===== src/rtl/disp_pkg.sv =====
// Shared types and helpers for the display-source sequencer.
package disp_pkg;

  typedef enum logic [1:0] {SHOW, BLANK, OVR} state_t;

  localparam int unsigned DIG_W_DEF = 4;
  localparam logic [DIG_W_DEF-1:0] DIG_BLANK = '0;

  // LSB position of digit `dig` of channel `ch` on the packed source bus.
  function automatic int unsigned field_lsb(input int unsigned ch, input int unsigned dig,
                                            input int unsigned num_dig, input int unsigned dig_w);
    return (ch * num_dig + dig) * dig_w;
  endfunction

endpackage


===== src/rtl/blink_timer.sv =====
// Free-running blink phase generator; restart clears to the start of a visible half-period.
module blink_timer #(
  parameter int unsigned BLINK_HALF = 25000000
) (
  input  logic CLK,
  input  logic RST,
  input  logic restart,
  output logic phase
);

  localparam int unsigned W = (BLINK_HALF > 1) ? $clog2(BLINK_HALF) : 1;
  localparam logic [W-1:0] LAST = W'(BLINK_HALF - 1);

  logic [W-1:0] cnt;

  always_ff @(posedge CLK or posedge RST) begin
    if (RST) begin
      cnt   <= '0;
      phase <= 1'b0;
    end else if (restart) begin
      cnt   <= '0;
      phase <= 1'b0;
    end else if (cnt == LAST) begin
      cnt   <= '0;
      phase <= ~phase;
    end else begin
      cnt <= cnt + W'(1);
    end
  end

endmodule


===== src/rtl/disp_src_sequencer.sv =====
// Registered display-source selector with override path, blanked switch-over and edit blink.
module disp_src_sequencer
  import disp_pkg::*;
#(
  parameter int unsigned NUM_CH       = 3,
  parameter int unsigned NUM_DIG      = 4,
  parameter int unsigned DIG_W        = DIG_W_DEF,
  parameter int unsigned BLANK_CYCLES = 4,
  parameter int unsigned BLINK_HALF   = 25000000,
  localparam int unsigned CH_W        = (NUM_CH > 1) ? $clog2(NUM_CH) : 1
) (
  input  logic                              CLK,
  input  logic                              RST,
  input  logic [NUM_CH-1:0]                 SEL_ONEHOT,
  input  logic [NUM_CH*NUM_DIG*DIG_W-1:0]   CH_DATA,
  input  logic                              OVR_EN,
  input  logic [NUM_DIG*DIG_W-1:0]          OVR_DATA,
  input  logic [NUM_DIG-1:0]                EDIT_MASK,
  output logic [NUM_DIG*DIG_W-1:0]          DISP_DATA,
  output logic [NUM_DIG-1:0]                DISP_BLANK,
  output logic [CH_W-1:0]                   ACTIVE_CH,
  output logic                              SWITCHING
);

  localparam int unsigned GRP_W  = NUM_DIG * DIG_W;
  localparam int unsigned CNT_W  = (BLANK_CYCLES > 1) ? $clog2(BLANK_CYCLES) : 1;
  localparam int unsigned RELOAD = (BLANK_CYCLES > 0) ? BLANK_CYCLES - 1 : 0;

  state_t             state;
  logic [CNT_W-1:0]   cnt;
  logic [CH_W-1:0]    target;
  logic               found;
  logic [GRP_W-1:0]   act_grp;
  logic               edit_nz_q;
  logic               blink_restart;
  logic               blink_phase;

  // Lowest-index set bit wins; no bit set falls back to channel 0.
  always_comb begin
    target = '0;
    found  = 1'b0;
    for (int unsigned i = 0; i < NUM_CH; i++) begin
      if (SEL_ONEHOT[i] && !found) begin
        target = CH_W'(i);
        found  = 1'b1;
      end
    end
  end

  always_comb begin
    act_grp = '0;
    for (int unsigned c = 0; c < NUM_CH; c++) begin
      if (ACTIVE_CH == CH_W'(c)) act_grp = CH_DATA[field_lsb(c, 0, NUM_DIG, DIG_W) +: GRP_W];
    end
  end

  always_comb blink_restart = (|EDIT_MASK) & ~edit_nz_q;

  blink_timer #(.BLINK_HALF(BLINK_HALF)) u_blink (
    .CLK     (CLK),
    .RST     (RST),
    .restart (blink_restart),
    .phase   (blink_phase)
  );

  always_ff @(posedge CLK or posedge RST) begin
    if (RST) begin
      state      <= SHOW;
      cnt        <= '0;
      ACTIVE_CH  <= '0;
      DISP_DATA  <= {NUM_DIG{DIG_W'(DIG_BLANK)}};
      DISP_BLANK <= '0;
      SWITCHING  <= 1'b0;
      edit_nz_q  <= 1'b0;
    end else begin
      edit_nz_q <= |EDIT_MASK;
      if (OVR_EN) begin
        state      <= OVR;
        DISP_DATA  <= OVR_DATA;
        DISP_BLANK <= '0;
        SWITCHING  <= 1'b0;
      end else begin
        case (state)
          SHOW: begin
            DISP_DATA  <= act_grp;
            DISP_BLANK <= EDIT_MASK & {NUM_DIG{blink_phase}};
            SWITCHING  <= 1'b0;
            if (target != ACTIVE_CH) begin
              ACTIVE_CH <= target;
              if (BLANK_CYCLES > 0) begin
                state <= BLANK;
                cnt   <= CNT_W'(RELOAD);
              end
            end
          end
          BLANK: begin
            DISP_DATA  <= act_grp;
            DISP_BLANK <= '1;
            SWITCHING  <= 1'b1;
            // A retarget restarts the dark window even on its final cycle.
            if (target != ACTIVE_CH) begin
              ACTIVE_CH <= target;
              cnt       <= CNT_W'(RELOAD);
            end else if (cnt == '0) begin
              state <= SHOW;
            end else begin
              cnt <= cnt - CNT_W'(1);
            end
          end
          OVR: begin
            DISP_DATA  <= OVR_DATA;
            DISP_BLANK <= '0;
            SWITCHING  <= 1'b0;
            ACTIVE_CH  <= target;
            if (BLANK_CYCLES > 0) begin
              state <= BLANK;
              cnt   <= CNT_W'(RELOAD);
            end else begin
              state <= SHOW;
            end
          end
          default: state <= SHOW;
        endcase
      end
    end
  end

endmodule


===== config.mk =====
export PLATFORM = asap7
export DESIGN_NAME = disp_src_sequencer
export DESIGN_NICKNAME = d
export VERILOG_FILES = /design/src/rtl/disp_pkg.sv /design/src/rtl/blink_timer.sv /design/src/rtl/disp_src_sequencer.sv
export SDC_FILE = /design/constraint.sdc
export NUM_CORES = 1
export LEC_CHECK = 0
export BUFFER_PORTS_ARGS = -buffer_cell BUFx4_ASAP7_75t_R
export CORE_ASPECT_RATIO = 1.5
export CORE_UTILIZATION = 40
export CORNER = WC
export DETAILED_ROUTE_END_ITERATION = 8
export GPL_ROUTABILITY_DRIVEN = 0
export PLACE_DENSITY_LB_ADDON = 0.15
export SYNTH_ARGS = -nofsm -noshare
export SYNTH_HDL_FRONTEND = slang
export SYNTH_SLANG_ARGS = --single-unit

===== constraint.sdc =====
# times in ps, capacitances in fF
create_clock -name CLK -period 660 [get_ports CLK]
set_clock_uncertainty 10 [all_clocks]
set_input_delay 198 -clock CLK [delete_from_list [all_inputs] [get_ports CLK]]
set_output_delay 198 -clock CLK [all_outputs]
set_load 2 [all_outputs]

==> results of run 1 <==
-- where the power goes --
group / internal [W] / leakage, nW / switching [W]
registers: 0.0000675 / 119 / 0.00000783
clock network: 0.0000195 / 16.6 / 0.0000239
logic: 0.0000396 / 473 / 0.0000286
total: 0.000127 / 609 / 0.0000603
-- cell type report --
| cell class | instances | share of cell area, % |
|---|---|---|
| Tie cell | 54 | 3.88 |
| Tap cell | 96 | 4.59 |
| Clock buffer | 7 | 1.41 |
| Timing Repair Buffer | 101 | 16.7 |
| Clock inverter | 1 | 0.167 |
| Sequential cell | 54 | 33.6 |
| Multi-Input combinational cell | 223 | 36.9 |
| Inverter | 38 | 2.75 |
-- Yosys cell counts, types with 8 or more instances --
master                   count  area [um^2]
NOR2x1_ASAP7_75t_R           9        0.787
OR2x2_ASAP7_75t_R            8        0.700
NAND2x1_ASAP7_75t_R         15         1.31
OR3x1_ASAP7_75t_R           24         2.10
AO21x1_ASAP7_75t_R          35         3.06
OAI21x1_ASAP7_75t_R          9         1.05
OR4x1_ASAP7_75t_R           14         1.43
AO221x1_ASAP7_75t_R         17         2.48
INVx1_ASAP7_75t_R           38         1.66
OA21x2_ASAP7_75t_R          20         2.04
DFFASRHQNx1_ASAP7_75t_R     54         20.5
BUFx2_ASAP7_75t_R           25         1.82
AND2x2_ASAP7_75t_R          26         2.27
AND3x1_ASAP7_75t_R          17         1.49
-- cell families (layout without fill, tap and decap cells) --
kind of cell | after synthesis | in the layout | synth area share, %
buf+inv | 65 | 147 | 8.08
flops | 54 | 54 | 43.8
xor+xnor | 5 | 5 | 1.71
compound gates | 97 | 97 | 22.8
other cells | 1 | 54 | 0.0935
simple gates | 121 | 121 | 23.5
-- worst max path at each step --
stage / endpoint / depth (start not counted) / slack (ps) / start
finish: ACTIVE_CH[0] / 2 / 86 / ACTIVE_CH[0]$_DFFE_PP0P_
global route: ACTIVE_CH[0] / 2 / 63 / ACTIVE_CH[0]$_DFFE_PP0P_
CTS: ACTIVE_CH[0] / 2 / 81 / ACTIVE_CH[0]$_DFFE_PP0P_
detailed placement: u_blink.cnt[17]$_DFF_PP0_ / 4 / 146 / EDIT_MASK[3]
global placement: u_blink.cnt[17]$_DFF_PP0_ / 4 / 142 / EDIT_MASK[3]
floorplan: u_blink.cnt[21]$_DFF_PP0_ / 6 / 170 / u_blink.cnt[0]$_DFF_PP0_
-- metrics by stage --
step	cells	hold slack [ps]	worst slack [ps]	util [%]	area, um^2
after global routing	574	97.1	63.4	53.8	60.9
after detailed placement	566	93.6	146	52.9	60.0
final	574	91.3	85.5	53.8	60.9
after floorplan	396	88.7	170	-	49.1
after CTS	574	93.2	80.9	53.8	60.9
after global placement	566	92.6	142	52.9	60.0
-- registers in the layout, indices dropped and copies added (netlist names) --
name / flops
ACTIVE_CH: 2
DISP_BLANK: 4
DISP_DATA: 16
SWITCHING: 1
cnt: 2
edit_nz_q: 1
state: 2
u_blink.cnt: 25
u_blink.phase: 1
-- layer usage --
layer / GRT usage, % / up-vias / wire, um
M6: 0 / 0 / 0
M5: 2.31 / 0 / 36
M4: 4.38 / 40 / 121
M1: - / 1405 / -
M3: 16.5 / 217 / 534
M7: 0 / - / 0
M2: 15.8 / 1976 / 337
-- worst register-to-register path, stage by stage, from the launching register on --
cell and delay (ps):
DFFASRHQNx1_ASAP7_75t_R 123, OR5x1_ASAP7_75t_R 110, OR4x1_ASAP7_75t_R 88, OR5x1_ASAP7_75t_R 98, NAND2x1_ASAP7_75t_R 24, AND3x1_ASAP7_75t_R 39
==> results.env, run 1 <==
RUN_STATUS='finished, final reports clean'
SYNTH_TOP_FLOP_CELL='DFFASRHQNx1_ASAP7_75t_R'
YS_SEQ_AREA_SHARE_PCT=43.8
WORSTREG2REGSTART='u_blink.cnt[0]$_DFF_PP0_'
SETUP.REG_TO_REG.WORST_SLACK_PS=143
SETUP.WORST_PATH.CLASS='flop to primary output'
REGAREA_UM2=20.5
CP_SLOWEST_STAGE_DELAY_PS=103
FINAL.SETUP.TNS_PS=0
CTS.REPORTEDPATHS.CLKPINSLEW_PS=45
POST_ROUTE_CELLS_DRIVE_ABOVE_1_SHARE_PCT=37.7
HTREE_LEVELS=2
POSTSYNTHREGISTERBITS=54
DRV_SLEW=0
TIMING.CRITICAL_PATH.SLOWEST_STAGE_CELL='DFFASRHQNx1_ASAP7_75t_R'
FINAL.PERIOD_UTILIZATION_PCT=87.0
POST-ROUTE-DRC-COUNT=0
ENDPOINT_TYPE_OF_THE_WORST_SETUP_PATH='primary output'
GRT_START_MAX_NET_PINS=31
YS_WARN_COUNT=1
CLOCK-ROOT-BUFFER='BUFx4_ASAP7_75t_R'
PLACEMENT_ROWS=48
DETAIL-ROUTE-ANTENNA-NETS=0
GRT_SETUP_UNREPAIRED='no'
MAX_SLEW_MARGIN_PCT=23.4
DPL.HPWL_UM=822
FLOW.AREA_GROWTH_FROM_SYNTHESIS_PCT=30.3
FINAL-SETUP-VIOL-COUNT=0
ROUTEDWLPERCELL_UM=1.79
YOSYSUNIQUECELLTYPES=27
WORSTPATHARRIVAL_PS=366
POSTCTSSETUPBUFFERS=0
POSTCTSHOLDBUFS=0
ACHIEVABLE-FREQUENCY_MHz=1740
FIRST_GLOBAL_VIAS=3531
POSTSYNTHCELLCOUNT=343
DRTPASS1ITERATIONS=4
N_ANTENNA_CELL=0
LEAKAGEPOWER_nW=609
R2R.WORST_PATH.CELLS=5
MAX_SLEW.WORST_PIN.SLEW_PS=245
HOLD_DEPTH=2
TIMING.CRITICAL_PATH.MAX_DELAY_FAMILY='buffers and inverters'
REQUIRED_PS=452
DESIGN.CORE.AREA_UM2=113
POST_CTS_RESIZED=0
SYNTH_AREA_PER_CELL_UM2=0.136
LAYOUT_COMMONEST_CELL='BUFx4_ASAP7_75t_R'
CLK_PATH_BUF_DEPTH=2
GRTUSAGETOTAL_PCT=7.99
START_KIND='flop'
NUMCTSBUFFERS=5
HOLD_VIOL_FINAL=0
POST_SYNTH_INSTANCE_AREA_UM2=46.8
MULTIINPUTGATEAREA_UM2=22.5
DIE_W_UM=10.8
HOLD_END='DISP_BLANK[1]$_DFFE_PP0P_'
DETAIL_ROUTE.ITER0.VIOLATIONS=149
CP_MAX_FO=19
GRT-OVFL-TOTAL=0
CTS_TREE='built'
AVGVIACOUNTPERCELL=6.34
YS_ASYNC_SR_FRACTION_PCT=100
IO_COUNT=97
CLKSINKCOUNT=54
TOTAL_POWER_W=0.000188
DRT-TOTAL-WL_MM=1.03
CAP_VIOL_MAX_COUNT=0
DIE_Y_UM=15.2
WORSTSKEWPAIRLATENCY_PS=86
WORST_PATH_CELL_TRACE='INVx1 > BUFx4'
PLACEMENT.IO_BUFFERS=96
FINAL_CRITICAL_PATH_TIME_INCLUDING_I_O_DELAYS_AND_SETUP_PS=574
HOLD_PATH_CLASS='flop to flop'
DR_TOTAL_VIAS=3638
START_UTIL_PCT=41.2
R2R-END='u_blink.cnt[18]$_DFF_PP0_'
LAYOUT_COMMON_CELLS='101 x BUFx4_ASAP7_75t_R, 54 x DFFASRHQNx1_ASAP7_75t_R, 54 x TIEHIx1_ASAP7_75t_R'
WORST_HOLD_START='DISP_BLANK[1]$_DFFE_PP0P_'
NNETSFINAL=551
MAXIMUM_VDD_DROP_uV=1170
CRIT_BUF_INV=2
POWER_DENSITY_mW_PER_MM2=3080
GRT_FIRST_PASS_WIRELENGTH_MM=1.68
FILLER_CELL_COUNT=632
DESIGN.DIE.AREA_UM2=165
Power figures use the tool's default switching activity.
==> run 2: changes to the inputs <==
--- a/config.mk
+++ b/config.mk
@@ -9,6 +9,7 @@
 export CORE_ASPECT_RATIO = 1.5
 export CORE_UTILIZATION = 40
 export CORNER = WC
+export CTS_BUF_LIST = BUFx2_ASAP7_75t_R
 export DETAILED_ROUTE_END_ITERATION = 8
 export GPL_ROUTABILITY_DRIVEN = 0
 export PLACE_DENSITY_LB_ADDON = 0.15
==> results.env, run 2 (synthesis results as in run 1) <==
DETAIL-ROUTE-ANTENNA-NETS=0  # unchanged
START_UTIL_PCT=41.2  # unchanged
POST-ROUTE-DRC-COUNT=0  # unchanged
FINAL.SETUP.TNS_PS=0  # unchanged
POSTCTSSETUPBUFFERS=0  # unchanged
HOLD_VIOL_FINAL=0  # unchanged
TIMING.CRITICAL_PATH.SLOWEST_STAGE_CELL='DFFASRHQNx1_ASAP7_75t_R'  # unchanged
WORST_PATH_CELL_TRACE='INVx1 > BUFx4'  # unchanged
DRT-M2-WL_UM=338  # was 337 um
GRT_FIRST_PASS_WIRELENGTH_MM=1.68  # unchanged
REQUIRED_PS=452  # about the same
DESIGN.DIE.AREA_UM2=165  # unchanged
LARGEST-REGISTER='u_blink.cnt'  # unchanged
SETUP.REG_TO_REG.WORST_SLACK_PS=139  # was 143 ps
MAX_SLEW_MARGIN_PCT=21.5  # was 23.4%
POST_ROUTE_CELLS_DRIVE_ABOVE_1_SHARE_PCT=37.7  # unchanged
WORSTPATHARRIVAL_PS=379  # was 366 ps
DIE_W_UM=10.8  # unchanged
DETAIL_ROUTE.ITER0.VIOLATIONS=147  # was 149
GRT_SETUP_UNREPAIRED='no'  # unchanged
CTS.REPORTEDPATHS.CLKPINSLEW_PS=75  # was 45 ps
WORSTREG2REGSTART='u_blink.cnt[1]$_DFF_PP0_'  # was u_blink.cnt[0]$_DFF_PP0_
LAYOUT_COMMON_CELLS='96 x BUFx4_ASAP7_75t_R, 54 x DFFASRHQNx1_ASAP7_75t_R, 54 x TIEHIx1_ASAP7_75t_R'  # was 101 x BUFx4_ASAP7_75t_R, 54 x DFFASRHQNx1_ASAP7_75t_R, 54 x TIEHIx1_ASAP7_75t_R
LAYOUT_COMMONEST_CELL='BUFx4_ASAP7_75t_R'  # unchanged
GRT-OVFL-TOTAL=0  # unchanged
FINAL.PERIOD_UTILIZATION_PCT=88.9  # was 87.0%
WORSTSKEWPAIRLATENCY_PS=90  # was 86 ps
START_KIND='flop'  # unchanged
DRV_SLEW=0  # unchanged
FINAL-SETUP-VIOL-COUNT=0  # unchanged
WORST_HOLD_START='DISP_BLANK[1]$_DFFE_PP0P_'  # unchanged
FINAL_CRITICAL_PATH_TIME_INCLUDING_I_O_DELAYS_AND_SETUP_PS=587  # was 574 ps
IO_COUNT=97  # unchanged
R2R.WORST_PATH.CELLS=5  # unchanged
RUN_STATUS='finished, final reports clean'  # unchanged
FLOW.AREA_GROWTH_FROM_SYNTHESIS_PCT=29.5  # was 30.3%
HOLD_PATH_CLASS='flop to flop'  # unchanged
TOTAL_POWER_W=0.000176  # was 0.000188 W
LARGEST_REG_FLOPS=25  # unchanged
DRT-TOTAL-WL_MM=1.03  # about the same
HOLD_DEPTH=2  # unchanged
CTS_TREE='built'  # unchanged
ACHIEVABLE-FREQUENCY_MHz=1700  # was 1740 MHz
POWER_DENSITY_mW_PER_MM2=2910  # was 3080 mW/mm^2
R2R-END='u_blink.cnt[18]$_DFF_PP0_'  # unchanged
HOLD_END='DISP_BLANK[1]$_DFFE_PP0P_'  # unchanged
LARGEST_REGISTERS_IN_THE_FINAL_LAYOUT='u_blink.cnt x25, DISP_DATA x16, DISP_BLANK x4'  # unchanged
GRT_START_MAX_NET_PINS=31  # unchanged
PLACEMENT_ROWS=48  # unchanged
ROUTEDWLPERCELL_UM=1.79  # about the same
CLKSINKCOUNT=54  # unchanged
LEAKAGEPOWER_nW=600  # was 609 nW
FIRST_GLOBAL_VIAS=3531  # unchanged
NNETSFINAL=551  # unchanged
DR_TOTAL_VIAS=3621  # was 3,638
CLK_PATH_BUF_DEPTH=2  # unchanged
POSTCTSHOLDBUFS=0  # unchanged
M4ROUTEDLENGTH_UM=122  # was 121 um
DESIGN.CORE.AREA_UM2=113  # unchanged
MAXIMUM_VDD_DROP_uV=935  # was 1170 uV
DRTPASS1ITERATIONS=4  # unchanged
DPL.HPWL_UM=822  # unchanged
MAX_SLEW.WORST_PIN.SLEW_PS=251  # was 245 ps
GRTUSAGETOTAL_PCT=7.99  # unchanged
WIRE_LENGTH_ON_M3_UM=530  # was 534 um
ENDPOINT_TYPE_OF_THE_WORST_SETUP_PATH='primary output'  # unchanged
CLOCK-ROOT-BUFFER='BUFx2_ASAP7_75t_R'  # was BUFx4_ASAP7_75t_R
HTREE_LEVELS=2  # unchanged
CP_SLOWEST_STAGE_DELAY_PS=111  # was 103 ps
POST_CTS_RESIZED=0  # unchanged
PLACEMENT.IO_BUFFERS=96  # unchanged
DIE_Y_UM=15.2  # unchanged
SETUP.WORST_PATH.CLASS='flop to primary output'  # unchanged
NUMCTSBUFFERS=5  # unchanged
CAP_VIOL_MAX_COUNT=0  # unchanged
AVGVIACOUNTPERCELL=6.31  # was 6.34
N_ANTENNA_CELL=0  # unchanged
CP_MAX_FO=19  # unchanged
## run 2: worst max-delay path by stage
stage / startpoint / to / slack, ps
after detailed placement: EDIT_MASK[3] / u_blink.cnt[17]$_DFF_PP0_ / 146
final: ACTIVE_CH[0]$_DFFE_PP0P_ / ACTIVE_CH[0] / 73
after CTS: ACTIVE_CH[0]$_DFFE_PP0P_ / ACTIVE_CH[0] / 67
after floorplan: u_blink.cnt[0]$_DFF_PP0_ / u_blink.cnt[21]$_DFF_PP0_ / 170
after global placement: EDIT_MASK[3] / u_blink.cnt[17]$_DFF_PP0_ / 142
after global routing: ACTIVE_CH[0]$_DFFE_PP0P_ / ACTIVE_CH[0] / 47
## run 2: power by group
group          leakage, nW  internal (W)  switching, W
logic                  473     0.0000396     0.0000286
clock network         7.90    0.00000774     0.0000242
registers              119     0.0000675    0.00000785
total                  600      0.000115     0.0000607
## run 2: routing by layer
| layer | GRT usage (%) | part of all wire, % |
|---|---|---|
| M6 | 0 | 0 |
| M7 | 0 | 0 |
| M3 | 16.5 | 52 |
| M2 | 15.8 | 33 |
| M5 | 2.31 | 3.5 |
| M4 | 4.38 | 12 |
## run 2: through the flow
stage	instance area (um^2)	hold WS (ps)	std cells	setup WS (ps)	util [%]
after CTS	60.6	91.1	574	67.3	53.4
after detailed placement	60.0	93.6	566	146	52.9
final	60.6	89.2	574	73.0	53.4
after global routing	60.6	95.0	574	46.8	53.4
after global placement	60.0	92.6	566	142	52.9
after floorplan	49.1	88.7	396	170	-
## run 2: area by class of cell
type                    count  area, um^2
tie cells                  54        2.36
clock inverters             3       0.219
well taps                  96        2.80
multi-input cells         223        22.5
inverters                  38        1.68
clock buffers               5       0.365
flip-flops and latches     54        20.5
repair buffers            101        10.2
fillers                   632        52.8
## run 2: worst max-delay path: cells and delay by family (launching register included)
kind,cells,cell delay [ps]
flops,1,111
buf+inv,2,177
